`src/rtl/prog_loader_pkg.sv`:
```
// prog_loader shared types: FSM states and byte/word/length widths.
// Checksum stage is enabled by defining PROG_LOADER_CHECKSUM_EN.
package prog_loader_pkg;

  localparam int BYTE_W = 8;
  localparam int WORD_W = 32;
  localparam int LEN_W  = 16;
  localparam int CNT_W  = LEN_W + 1;
  localparam int BPW    = WORD_W / BYTE_W;

  typedef enum logic [2:0] {
    IDLE,
    LEN_HI,
    LEN_LO,
    DATA,
    CHECK,
    DONE,
    ERROR
  } state_t;

  function automatic logic rx_state(input state_t s);
    return s inside {LEN_HI, LEN_LO, DATA, CHECK};
  endfunction

endpackage

```
`src/rtl/prog_loader_word_packer.sv`:
```
// prog_word_packer: little-endian byte-to-word assembly for prog_loader.
// Emits the finished word with a one-cycle word_valid after the 4th byte.
module prog_word_packer
  import prog_loader_pkg::*;
(
  input  logic              clk,
  input  logic              rst,
  input  logic              clear,
  input  logic [BYTE_W-1:0] byte_in,
  input  logic              byte_valid,
  output logic              last,
  output logic [WORD_W-1:0] word,
  output logic              word_valid
);

  localparam int IDX_W = $clog2(BPW);

  logic [IDX_W-1:0]         idx;
  logic [WORD_W-BYTE_W-1:0] acc;

  assign last = (idx == IDX_W'(BPW - 1));

  // bytes shift in from the top so the first one lands in bits 7:0
  always_ff @(posedge clk) begin
    if (!rst) begin
      idx        <= '0;
      acc        <= '0;
      word       <= '0;
      word_valid <= 1'b0;
    end else begin
      word_valid <= 1'b0;
      if (clear) begin
        idx <= '0;
      end else if (byte_valid) begin
        acc <= {byte_in, acc[WORD_W-BYTE_W-1:BYTE_W]};
        idx <= idx + 1'b1;
        if (last) begin
          word       <= {byte_in, acc};
          word_valid <= 1'b1;
        end
      end
    end
  end

endmodule

```
`src/rtl/prog_loader.sv`:
```
// prog_loader: streams a length-prefixed image into program memory.
// Define PROG_LOADER_CHECKSUM_EN to require a trailing XOR check byte.
module prog_loader
  import prog_loader_pkg::*;
#(
  parameter int ADDR_W    = 8,
  parameter int MAX_WORDS = 2**ADDR_W
) (
  input  logic              clk,
  input  logic              rst,
  input  logic              start,
  input  logic [BYTE_W-1:0] rx_data,
  input  logic              rx_valid,
  output logic              rx_ready,
  output logic              mem_we,
  output logic [ADDR_W-1:0] mem_addr,
  output logic [WORD_W-1:0] mem_wdata,
  output logic              cpu_rst,
  output logic              done,
  output logic              err
);

  state_t           st;
  state_t           nxt;
  logic [LEN_W-1:0] len;
  logic [LEN_W-1:0] len_in;
  logic [CNT_W-1:0] wcnt;
  logic             acc;
  logic             clear;
  logic             last;

`ifdef PROG_LOADER_CHECKSUM_EN
  localparam state_t FINAL = CHECK;
  logic [BYTE_W-1:0] csum;
`else
  localparam state_t FINAL = DONE;
`endif

  assign acc    = rx_valid && rx_ready;
  assign clear  = start && (st inside {IDLE, DONE, ERROR});
  assign len_in = {len[LEN_W-1:BYTE_W], rx_data};

  assign mem_addr = wcnt[ADDR_W-1:0];

  prog_word_packer u_pack (
    .clk        (clk),
    .rst        (rst),
    .clear      (clear),
    .byte_in    (rx_data),
    .byte_valid (acc && st == DATA),
    .last       (last),
    .word       (mem_wdata),
    .word_valid (mem_we)
  );

  always_comb begin
    nxt = st;
    unique case (st)
      IDLE:   if (start) nxt = LEN_HI;
      LEN_HI: if (acc) nxt = LEN_LO;
      LEN_LO:
        if (acc) begin
          if ({1'b0, len_in} > CNT_W'(MAX_WORDS))
            nxt = ERROR;
          else if (len_in == '0)
            nxt = FINAL;
          else
            nxt = DATA;
        end
      DATA:
        if (acc && last && (wcnt + 1'b1) == {1'b0, len})
          nxt = FINAL;
`ifdef PROG_LOADER_CHECKSUM_EN
      CHECK:  if (acc) nxt = (rx_data == csum) ? DONE : ERROR;
`endif
      DONE:   if (start) nxt = LEN_HI;
      ERROR:  if (start) nxt = LEN_HI;
      default: nxt = IDLE;
    endcase
  end

  // status outputs are registered from the next state
  always_ff @(posedge clk) begin
    if (!rst) begin
      st       <= IDLE;
      rx_ready <= 1'b0;
      cpu_rst  <= 1'b1;
      done     <= 1'b0;
      err      <= 1'b0;
      len      <= '0;
      wcnt     <= '0;
    end else begin
      st       <= nxt;
      rx_ready <= rx_state(nxt);
      cpu_rst  <= (nxt != DONE);
      done     <= (nxt == DONE);
      err      <= (nxt == ERROR);
      if (acc && st == LEN_HI) len[LEN_W-1:BYTE_W] <= rx_data;
      if (acc && st == LEN_LO) len[BYTE_W-1:0] <= rx_data;
      if (clear)
        wcnt <= '0;
      else if (mem_we)
        wcnt <= wcnt + 1'b1;
    end
  end

`ifdef PROG_LOADER_CHECKSUM_EN
  always_ff @(posedge clk) begin
    if (!rst)
      csum <= '0;
    else if (clear)
      csum <= '0;
    else if (acc && st != CHECK)
      csum <= csum ^ rx_data;
  end
`endif

endmodule

```
`config.mk`:
```
export PLATFORM = asap7
export DESIGN_NAME = prog_loader
export DESIGN_NICKNAME = d
export VERILOG_FILES = /design/src/rtl/prog_loader_pkg.sv /design/src/rtl/prog_loader_word_packer.sv /design/src/rtl/prog_loader.sv
export SDC_FILE = /design/constraint.sdc
export NUM_CORES = 1
export LEC_CHECK = 0
export BUFFER_PORTS_ARGS = -buffer_cell BUFx2_ASAP7_75t_R
export CORE_UTILIZATION = 41
export CORNER = BC
export CTS_CLUSTER_DIAMETER = 5
export DETAILED_ROUTE_END_ITERATION = 16
export GPL_ROUTABILITY_DRIVEN = 0
export PLACE_DENSITY_LB_ADDON = 0.08
export REMOVE_ABC_BUFFERS = 1
export SLEW_MARGIN = 20
export SYNTH_ARGS = -nofsm -noshare
export SYNTH_HDL_FRONTEND = slang
export SYNTH_SLANG_ARGS = --single-unit
```
`constraint.sdc`:
```
# times in ps, capacitances in fF
create_clock -name clk -period 380 [get_ports clk]
set_input_delay 38 -clock clk [delete_from_list [all_inputs] [get_ports clk]]
set_output_delay 38 -clock clk [all_outputs]
set_load 2 [all_outputs]
```
Word level (Yosys, flattened, before mapping)

Cells that the tools add are included.

Bits in registers: 99
Bits of input ports: 12
Output and inout bits: 45
Logic and storage cells: 56

Equality and inequality tests: 14
Mux-type cells: 8
Add/subtract/negate cells: 2
Bitwise logic cells: 3
Reduce and logical (&&, ||, !) cells: 16
$lt $le $gt $ge: 1

Operators by type and width:

| operator              | number |
|---|---|
| $mux 3                | 6 |
| $add 17x1->17 const B | 1 |
| $eq 17x16->1          | 1 |
| $gt 16x9->1 const B   | 1 |
| $logic_not 16->1      | 1 |
| $eq 3x3->1 const B    | 5 |
| $eq 3x2->1 const B    | 4 |
| $pmux 3 s4            | 1 |
| $logic_and 1x1->1     | 7 |
| $eq 3x1->1 const B    | 2 |
| $reduce_or 3->1       | 2 |
| $reduce_bool 4->1     | 1 |
| $logic_not 3->1       | 1 |
| $ne 3x3->1 const B    | 1 |
| $not 1->1             | 3 |
| $reduce_and 3->1      | 1 |
| $reduce_bool 3->1     | 1 |
| $add 2x1->2 const B   | 1 |
| $eq 2x2->1 const B    | 1 |
| $reduce_and 2->1      | 1 |
| $reduce_or 2->1       | 1 |
| $mux 1                | 1 |

Longest topological paths before layout

Gate-level depths: netlist of the first run.

Depth after elaboration: 7
Mapped depth: 10
Mapped depth without buffers: 8

By module

From an unflattened synthesis of the first run, not the netlist that was laid out.

Cell total of the unflattened synthesis: 544
Area total of the unflattened synthesis: 70.903 um2

By module, submodules not included:

| module           | cells an instance | sequential area each (um2) | area an instance (um2) | instances |
|---|---|---|---|---|
| prog_loader      | 279               | 11.664                     | 35.590                 | 1 |
| prog_word_packer | 265               | 17.204                     | 35.313                 | 1 |

Worst setup path after synthesis of the first run

OpenSTA, ideal clock, no wires.

Path type: register -> register
Start: register wcnt[4]
End: register err
Setup slack: 81.2 ps
Data required time: 364.6 ps
Arrival time: 283.5 ps
Path buffers: 1
Library setup time: 15.4 ps
Clock period less this slack: 298.8 ps
Cell stages (with the launch flop): 10
Cells stage by stage: DFFHQNx1 OR3x2 OR4x1 BUFx6f XNOR2x2 AND5x1 AND5x2 AO211x2 AND2x2 AND4x2

Longest elaborated chain between the ends: 6

Ends and longest elaborated chain:

| what                   | RTL line           | RTL |
|---|---|---|
| from (decl)            | prog_loader.sv:27  | `logic [CNT_W-1:0] wcnt;` |
| from (signal assigned) | prog_loader.sv:103 | `wcnt <= wcnt + 1'b1;` |
| $add 17x1->17          | prog_loader.sv:71  | `if (acc && last && (wcnt + 1'b1) == {1'b0, len})` |
| $eq 17x16->1           | prog_loader.sv:71  |  |
| $logic_and 1x1->1      | prog_loader.sv:71  |  |
| $mux 3                 | prog_loader.sv:71  |  |
| $pmux 3 s4             | prog_loader.sv:58  | `unique case (st)` |
| $eq 3x3->1             | prog_loader.sv:97  | `err <= (nxt == ERROR);` |
| to (signal assigned)   | prog_loader.sv:97  |  |
| to (decl)              | prog_loader.sv:20  | `output logic err` |

Every way passes these cells.
A chain may end at the register's enable or synchronous reset.

Worst setup path after layout of the first run

Same ends and word-level chain as after synthesis.

==> results.cfg, run 1 <==
[layout]
fill_cells = 813
seq_area_um2 = 28.9
fin_util = 0.459
drive_gt1_frac = 0.384
stdcell_count = 654
fin_nets = 567
antenna_cells = 0
syn2layout_area_growth_pct = 9.75
multi_input_area_um2 = 32.3
final_area_um2 = 74.5

[place]
pre_cts_ws_ps = 63.6
place_hpwl_um = 821
placed_area_um2 = 72.1
dp.cells = 638
portBuffers = 56

[pwr]
power.leakage_nw = 50.2
pwr-share-seq = 0.537
switching_share = 0.226
pwr-share-comb = 0.060
p_per_area_mw_per_mm2 = 9920
net-switching-power_uw = 167
p_int_uw = 572
p_clk_frac = 0.403
total_power_uw = 740
peakVddDrop_mv = 3.85

[sta]
postLayoutSetupSlackWorst_ps = 63.0
final_max_slew_viol_count = 0
rsz0062_at_grt = no
timing.fmax_mhz = 3150
slew_headroom = 0.620
fin_skew_ps = 3.18
setup_viol = 0
timing.final.crit_share = 0.834
holdWs_ps = 4.89
hold_viol_final = 0
tightest_slew_ps = 121
period_needed_ps = 317
tns_ps = 0

[worst_setup_path]
cp_max_fo = 9
worstRegToRegCells = 8
crit_end = err
end_kind = flop
cpLargestDelayFamily = simple AND/OR/NAND/NOR gates
r2r-start = wcnt[4]
crit_chain = OR3x2 > OR4x1 > XNOR2x2 > AND5x1 > AND5x2 > AO211x2 > AND2x2 > AND4x2
cp.required_ps = 421
timing.rr.end = err
cp.arrival_ps = 358
crit_path_start_kind = flop
cp_slowest_cell = DFFHQNx1
max_stage_delay_ps = 57
cp_num_cells = 8
r2r_setup_slack_ps = 63
path_class = reg -> reg
worst-path-buf-inv = 0
cp-startpoint = wcnt[4]

[routing]
routed_via_density = 6.67
ant_nets = 0
drt_pass1_iterations = 4
wl_mm = 1.21
wl_per_cell_um = 1.85
via_count = 4364
drtIter0Drc = 164
drc = 0

[grt]
grt_overflow = 0
grtUsagem4 = 0.0145
gr-usage-all-layers = 0.0671
grt_pass1_vias = 4018
grt_max_degree = 78
grt_util_m2 = 0.157
busiest_layer = M2
use_m3 = 0.129
grt_pass1_wl_mm = 1.93

[yosys]
yosysWarnings = 1
synth-seq-cells = 99
synth_top_area_frac = 0.425
ys_async_sr_fraction = 0
synth_area_leader_cell = DFFHQNx1
synth_commonest_cells = 99 x DFFHQNx1, 82 x INVx1, 78 x OA211x2, 66 x NAND2x1, 36 x BUFx2
yosysMostFrequentCell = DFFHQNx1
syn_inst = 523
ys.flop_type = DFFHQNx1
ys_types = 36
ys_seq_area_frac = 0.425
syn-cell-area_um2 = 67.9
avgSynthCellArea_um2 = 0.130
synth_area_leaders = DFFHQNx1 43%, OA211x2 13%, NAND2x1 8.5%

[floorplan]
initial_core_util = 0.418
io_pins = 57
die_h_um = 14.9
dieArea_um2 = 221
die_x_um = 14.9
row_count = 47
coreArea_um2 = 162

[cts]
cts_hold_buf = 0
postCtsSetupBuffers = 0
h-tree-depth = 3
clk_path_buf_depth = 2
cts_resized = 0
cts-root-buf = BUFx4
cts_buffers = 9
clkSlewWorstSetupHoldPaths_ps = 22
tritoncts = done
clock_latency_ps = 49
cts.sinks = 99

[hold_path]
holdCritPathClass = in -> reg

[job]
maxCapViolCount = 0

[outcome]
status = finished, final reports clean
-- logic make-up after synthesis --
family / after synthesis / synth area share
xor+xnor: 29 / 0.0689
flops: 99 / 0.425
buf+inv: 122 / 0.0992
simple gates: 149 / 0.203
compound gates: 124 / 0.204
-- worst min path at each step --
stage | to | depth (start not counted) | slack [ps] | from
3_5_place_dp | u_pack.idx[1] | 2 | 48 | u_pack.idx[1]
4_1_cts | u_pack.word_valid | 3 | 3 | rst
3_3_place_gp | u_pack.idx[1] | 2 | 48 | u_pack.idx[1]
6_report | u_pack.word_valid | 3 | 5 | rst
2_1_floorplan | st[2] | 1 | 37 | rst
5_1_grt | u_pack.word_valid | 3 | 3 | rst
-- layout make-up --
class | instances | share of cell area
clock buffers | 14 | 0.0297
multi-input cells | 302 | 0.434
flip-flops and latches | 99 | 0.387
well taps | 94 | 0.0368
repair buffers | 61 | 0.0614
inverters | 82 | 0.0481
clock inverters | 2 | 0.00293
-- worst register-to-register path: stages (launching register included) --
cell and delay [ps]:
DFFHQNx1 57, OR3x2 42, OR4x1 50, XNOR2x2 28, AND5x1 31, AND5x2 31, AO211x2 28, AND2x2 16
AND4x2 25
-- routing by layer --
layer	vias to the layer above	wire [um]
M1	1800	-
M2	2335	533
M3	184	570
M4	45	64
M5	0	40
M6	0	0
M7	-	0
-- layout by cell type, fill, tap and decap left out, drive strengths merged --
cell    instances
AND2           12
AND3           21
AND4            5
AND5            2
AO21           32
AO211           1
AO32            3
AOI211          1
BUF            75
DFFHQN         99
INV            84
NAND2          67
NAND3           1
NOR2            5
NOR3            1
OA21            2
OA211          78
OA31            1
OAI21           5
OAI22           1
OR2             8
OR3            18
OR4             8
OR5             1
XNOR2          23
XOR2            6
-- sequential cells by signal, summed over array words and instances (netlist names), 2 cells and up --
name	flops
u_pack.idx	2
st	3
u_pack.acc	24
u_pack.word	32
len	16
wcnt	17
-- power groups by stage --
stage | Clock (mW) | Sequential, mW | Combinational (mW)
final | 0.298 | 0.397 | 0.0445
after CTS | 0.302 | 0.397 | 0.0449
after detailed placement | 0 | 0.414 | 0.0447
after global placement | 0 | 0.414 | 0.0445
after global routing | 0.312 | 0.398 | 0.0467
after floorplan | 0 | 0.413 | 0.0309
Power figures use the tool's default switching activity.
==> run 2, diff against run 1 <==
==> constraint.sdc (replaced) <==
# times in ps, capacitances in fF
create_clock -name clk -period 301 [get_ports clk]
set_input_delay 30.1 -clock clk [delete_from_list [all_inputs] [get_ports clk]]
set_output_delay 30.1 -clock clk [all_outputs]
set_load 2 [all_outputs]
==> run 2 against run 1 <==
Effect of this change:
- register-to-register slack worse by 50 ps
- wire length is 1.2% higher
- critical endpoint unchanged
- highest routed layer unchanged
- largest power group unchanged
- sequential cell count did not move
- worst hold slack worse by 0.17 ps
- core utilization is 1.2 points higher
==> results.cfg, run 2 (synthesis gave the netlist of run 1 again) <==
[grt]
grt_overflow = 0
busiest_layer = M2
grt_max_degree = 78
grt_pass1_wl_mm = 2.00
grt_pass1_vias = 4065
grtUsagem4 = 0.0157
gr-usage-all-layers = 0.0692
use_m3 = 0.132
grt_util_m2 = 0.164

[cts]
clock_latency_ps = 49
cts-root-buf = BUFx4
cts_buffers = 9
clkSlewWorstSetupHoldPaths_ps = 22
h-tree-depth = 3
cts.sinks = 99
tritoncts = done
clk_path_buf_depth = 2
cts_resized = 0

[routing]
wl_per_cell_um = 1.82
ant_nets = 0
routed_via_density = 6.52
drt_pass1_iterations = 4
drtIter0Drc = 121
via_count = 4374
drc = 0
wl_mm = 1.22

[sta]
slew_headroom = 0.514
final_max_slew_viol_count = 0
rsz0062_at_grt = no
timing.final.crit_share = 0.957
hold_viol_final = 0
tns_ps = 0
tightest_slew_ps = 155
setup_viol = 0
postLayoutSetupSlackWorst_ps = 13.0
holdWs_ps = 4.72
fin_skew_ps = 3.80
timing.fmax_mhz = 3470
period_needed_ps = 288

[worst_setup_path]
r2r-start = wcnt[2]
crit_top_cell = AND4x2
cp_slowest_cell = OR4x1
cp.arrival_ps = 327
crit_end = err
end_kind = flop
cp_max_fo = 6
crit_path_start_kind = flop
max_stage_delay_ps = 42
timing.rr.end = err
crit_chain = OR4x2 > OR4x1 > BUFx6f > OR3x1 > XNOR2x2 > AND4x2 > AO211x2 > AND2x2 > AND4x2
path_class = reg -> reg
cp.required_ps = 340
r2r_setup_slack_ps = 13
cp-startpoint = wcnt[2]
worstRegToRegCells = 9

[layout]
syn2layout_area_growth_pct = 12.5
layout_commonest_cell = DFFHQNx1
final_area_um2 = 76.4
drive_gt1_frac = 0.402
fill_cells = 838
top_regs = u_pack.word (32), u_pack.acc (24), wcnt (17)
largest_reg_flops = 32
multi_input_area_um2 = 32.3
final_cell_mix = 99 x DFFHQNx1, 82 x INVx1, 78 x OA211x2, 66 x NAND2x1, 58 x BUFx2
seq_area_um2 = 28.9
fin_nets = 585
antenna_cells = 0
largest-register = u_pack.word

[pwr]
power.leakage_nw = 53.4
p_per_area_mw_per_mm2 = 12600
peakVddDrop_mv = 2.94

[outcome]
status = finished, final reports clean

[place]
place_hpwl_um = 847
portBuffers = 56
placed_area_um2 = 73.7
pre_cts_ws_ps = 14.4

[floorplan]
initial_core_util = 0.418
dieArea_um2 = 221
row_count = 47
die_h_um = 14.9
die_x_um = 14.9
coreArea_um2 = 162
io_pins = 57

[hold_path]
holdCritPathClass = in -> reg

[job]
maxCapViolCount = 0
run 2: critical path, delay by kind of cell, from the launching register on:
kind | cells | cell delay, ps
flops | 1 | 41
compound gates | 1 | 26
buf+inv | 1 | 21
xor+xnor | 1 | 21
simple gates | 6 | 166
run 2: where the power goes:
part	internal, mW	switching (mW)	total, mW
logic	0.0251	0.0320	0.0571
clock network	0.238	0.168	0.406
registers	0.498	0.00394	0.502
total	0.761	0.204	0.965
run 2: final cells by class:
| cell class | instances | area share |
|---|---|---|
| Timing Repair Buffer | 79 | 0.0818 |
| Multi-Input combinational cell | 302 | 0.423 |
| Sequential cell | 99 | 0.378 |
| Clock buffer | 15 | 0.0347 |
| Tap cell | 94 | 0.0359 |
| Inverter | 82 | 0.0469 |
run 2: metrics by stage:
step           power (mW)   util  cells
6_report            0.965  0.471    671
5_1_grt             0.987  0.471    671
4_1_cts             0.970  0.471    671
3_5_place_dp        0.579  0.454    655
3_3_place_gp        0.579  0.454    655
2_1_floorplan       0.561      -    483
run 2: metal layers:
| layer | vias up | wire length [um] |
|---|---|---|
| M4 | 44 | 58 |
| M7 | - | 0 |
| M5 | 0 | 41 |
| M6 | 0 | 0 |
| M1 | 1835 | - |
| M2 | 2326 | 540 |
| M3 | 169 | 581 |
run 2: how the worst min path moves through the flow:
stage,to,slack [ps],from,depth (start not counted)
after floorplan,st[2],30,rst,1
after global placement,u_pack.idx[1],48,u_pack.idx[1],2
after detailed placement,u_pack.idx[1],49,u_pack.idx[1],2
after CTS,u_pack.word[25],3,rx_data[1],2
after global routing,u_pack.word[25],2,rx_data[1],2
final,u_pack.word[25],5,rx_data[1],2
run 2: what timing repair did:
| item | 4_1_cts | 5_1_grt |
|---|---|---|
| endpoints found under the hold margin | 1 | 0 |
| setup buffers | 0 | 0 |
| hold buffers | 1 | 0 |
==> run 3, diff against run 2 <==
--- a/config.mk
+++ b/config.mk
@@ -5,7 +5,7 @@
 export SDC_FILE = /design/constraint.sdc
 export NUM_CORES = 1
 export LEC_CHECK = 0
-export BUFFER_PORTS_ARGS = -buffer_cell BUFx2_ASAP7_75t_R
+export BUFFER_PORTS_ARGS = -buffer_cell BUFx4_ASAP7_75t_R
 export CORE_UTILIZATION = 41
 export CORNER = BC
 export CTS_CLUSTER_DIAMETER = 5
==> run 3 against run 2 <==
Effect of this change:
- final cell count down 0.30%
- clock power decreased by 21%
- design area increased by 0.78%
- core utilization grew 0.37 points
- maximum frequency decreased by 1.8%
- critical endpoint unchanged
- largest power group unchanged
==> results.cfg, run 3 (synthesis gave the netlist of run 1 again) <==
[grt]
grt_pass1_vias = 3977
grtUsagem4 = 0.0196
busiest_layer = M2
grt_overflow = 0
grt_max_degree = 79
grt_util_m2 = 0.164
grt_pass1_wl_mm = 1.95
gr-usage-all-layers = 0.0672
use_m3 = 0.124

[sta]
setup_viol = 0
fin_skew_ps = 3.46
final_max_slew_viol_count = 0
hold_viol_final = 0
rsz0062_at_grt = no
slew_headroom = 0.607
postLayoutSetupSlackWorst_ps = 7.87
tightest_slew_ps = 126
period_needed_ps = 293
timing.final.crit_share = 0.974
timing.fmax_mhz = 3410

[pwr]
p_per_area_mw_per_mm2 = 11500
total_power_uw = 882
peakVddDrop_mv = 2.84
power.leakage_nw = 54.2

[worst_setup_path]
cp.arrival_ps = 333
cp.required_ps = 341
end_kind = flop
crit_path_start_kind = flop
path_class = reg -> reg
cp_max_fo = 7

[routing]
drc = 0
routed_via_density = 6.67
ant_nets = 0
m4_wirelength_um = 62
wl_per_cell_um = 1.80
drt_pass1_iterations = 4
drtIter0Drc = 113
wl_m2_um = 532
wl_mm = 1.21
via_count = 4459
wl_m3_um = 576

[floorplan]
initial_core_util = 0.418
row_count = 47
io_pins = 57
die_h_um = 14.9
dieArea_um2 = 221
die_x_um = 14.9
coreArea_um2 = 162

[layout]
largest-register = u_pack.word
antenna_cells = 0
largest_reg_flops = 32
layout_commonest_cell = DFFHQNx1
seq_area_um2 = 28.9
multi_input_area_um2 = 32.3
drive_gt1_frac = 0.400
syn2layout_area_growth_pct = 13.4
final_cell_mix = 99 x DFFHQNx1, 82 x INVx1, 78 x OA211x2, 66 x NAND2x1, 65 x BUFx4
top_regs = u_pack.word (32), u_pack.acc (24), wcnt (17)
fin_util = 0.474
fill_cells = 821
fin_nets = 582

[cts]
clk_path_buf_depth = 2
cts.sinks = 99
h-tree-depth = 3
cts_buffers = 9
clkSlewWorstSetupHoldPaths_ps = 21
cts_hold_buf = 0
postCtsSetupBuffers = 0
cts_resized = 0
cts-root-buf = BUFx4
clock_latency_ps = 49
tritoncts = done

[job]
maxCapViolCount = 0

[hold_path]
holdCritPathClass = in -> reg

[place]
pre_cts_ws_ps = 5.94
portBuffers = 56
place_hpwl_um = 835

[outcome]
status = finished, final reports clean
[run 3: area by class of cell]
type                            instances  area share
Clock buffer                           14      0.0235
Tap cell                               94      0.0356
Sequential cell                        99       0.375
Clock inverter                          2     0.00227
Timing Repair Buffer                   76      0.0977
Inverter                               82      0.0466
Multi-Input combinational cell        302       0.420
[run 3: worst max-delay path, cell delays in order, from the launching register on]
cell and delay (ps):
DFFHQNx1 41, OR4x2 42, OR4x1 44, XNOR2x2 25
AND5x1 31, AND5x2 31, AO211x2 28, AND2x2 15
AND4x2 25
[run 3: routing by layer]
layer | vias up | part of all wire
M4 | 46 | 0.051
M1 | 1830 | -
M3 | 175 | 0.48
M2 | 2408 | 0.44
M7 | - | 0
M6 | 0 | 0
M5 | 0 | 0.029
[run 3: worst paths after layout]
kind | slack, ps | to | depth (start not counted) | start
worst min register to register | 50 | wcnt[15] | 2 | wcnt[15]
worst max register to register | 8 | err | 8 | wcnt[2]
worst min-delay path | 8 | u_pack.word[27] | 2 | rx_data[3]
worst max-delay path | 8 | err | 8 | wcnt[2]
[run 3: per-stage QoR]
step / TNS [ps] / hold WS [ps] / instances / area [um^2]
after floorplan: -4098 / 29.6 / 483 / 64.8
after global placement: 0 / 48.2 / 653 / 75.0
after detailed placement: 0 / 49.9 / 653 / 75.0
after CTS: 0 / 6.63 / 669 / 77.0
after global routing: 0 / 4.42 / 669 / 77.0
final: 0 / 8.18 / 669 / 77.0
[run 3: power breakdown]
group          internal (mW)  switching, mW  leakage [nW]
registers              0.498        0.00397          16.3
clock network          0.155          0.167          1.63
logic                 0.0267         0.0318          36.3
total                  0.680          0.202          54.2
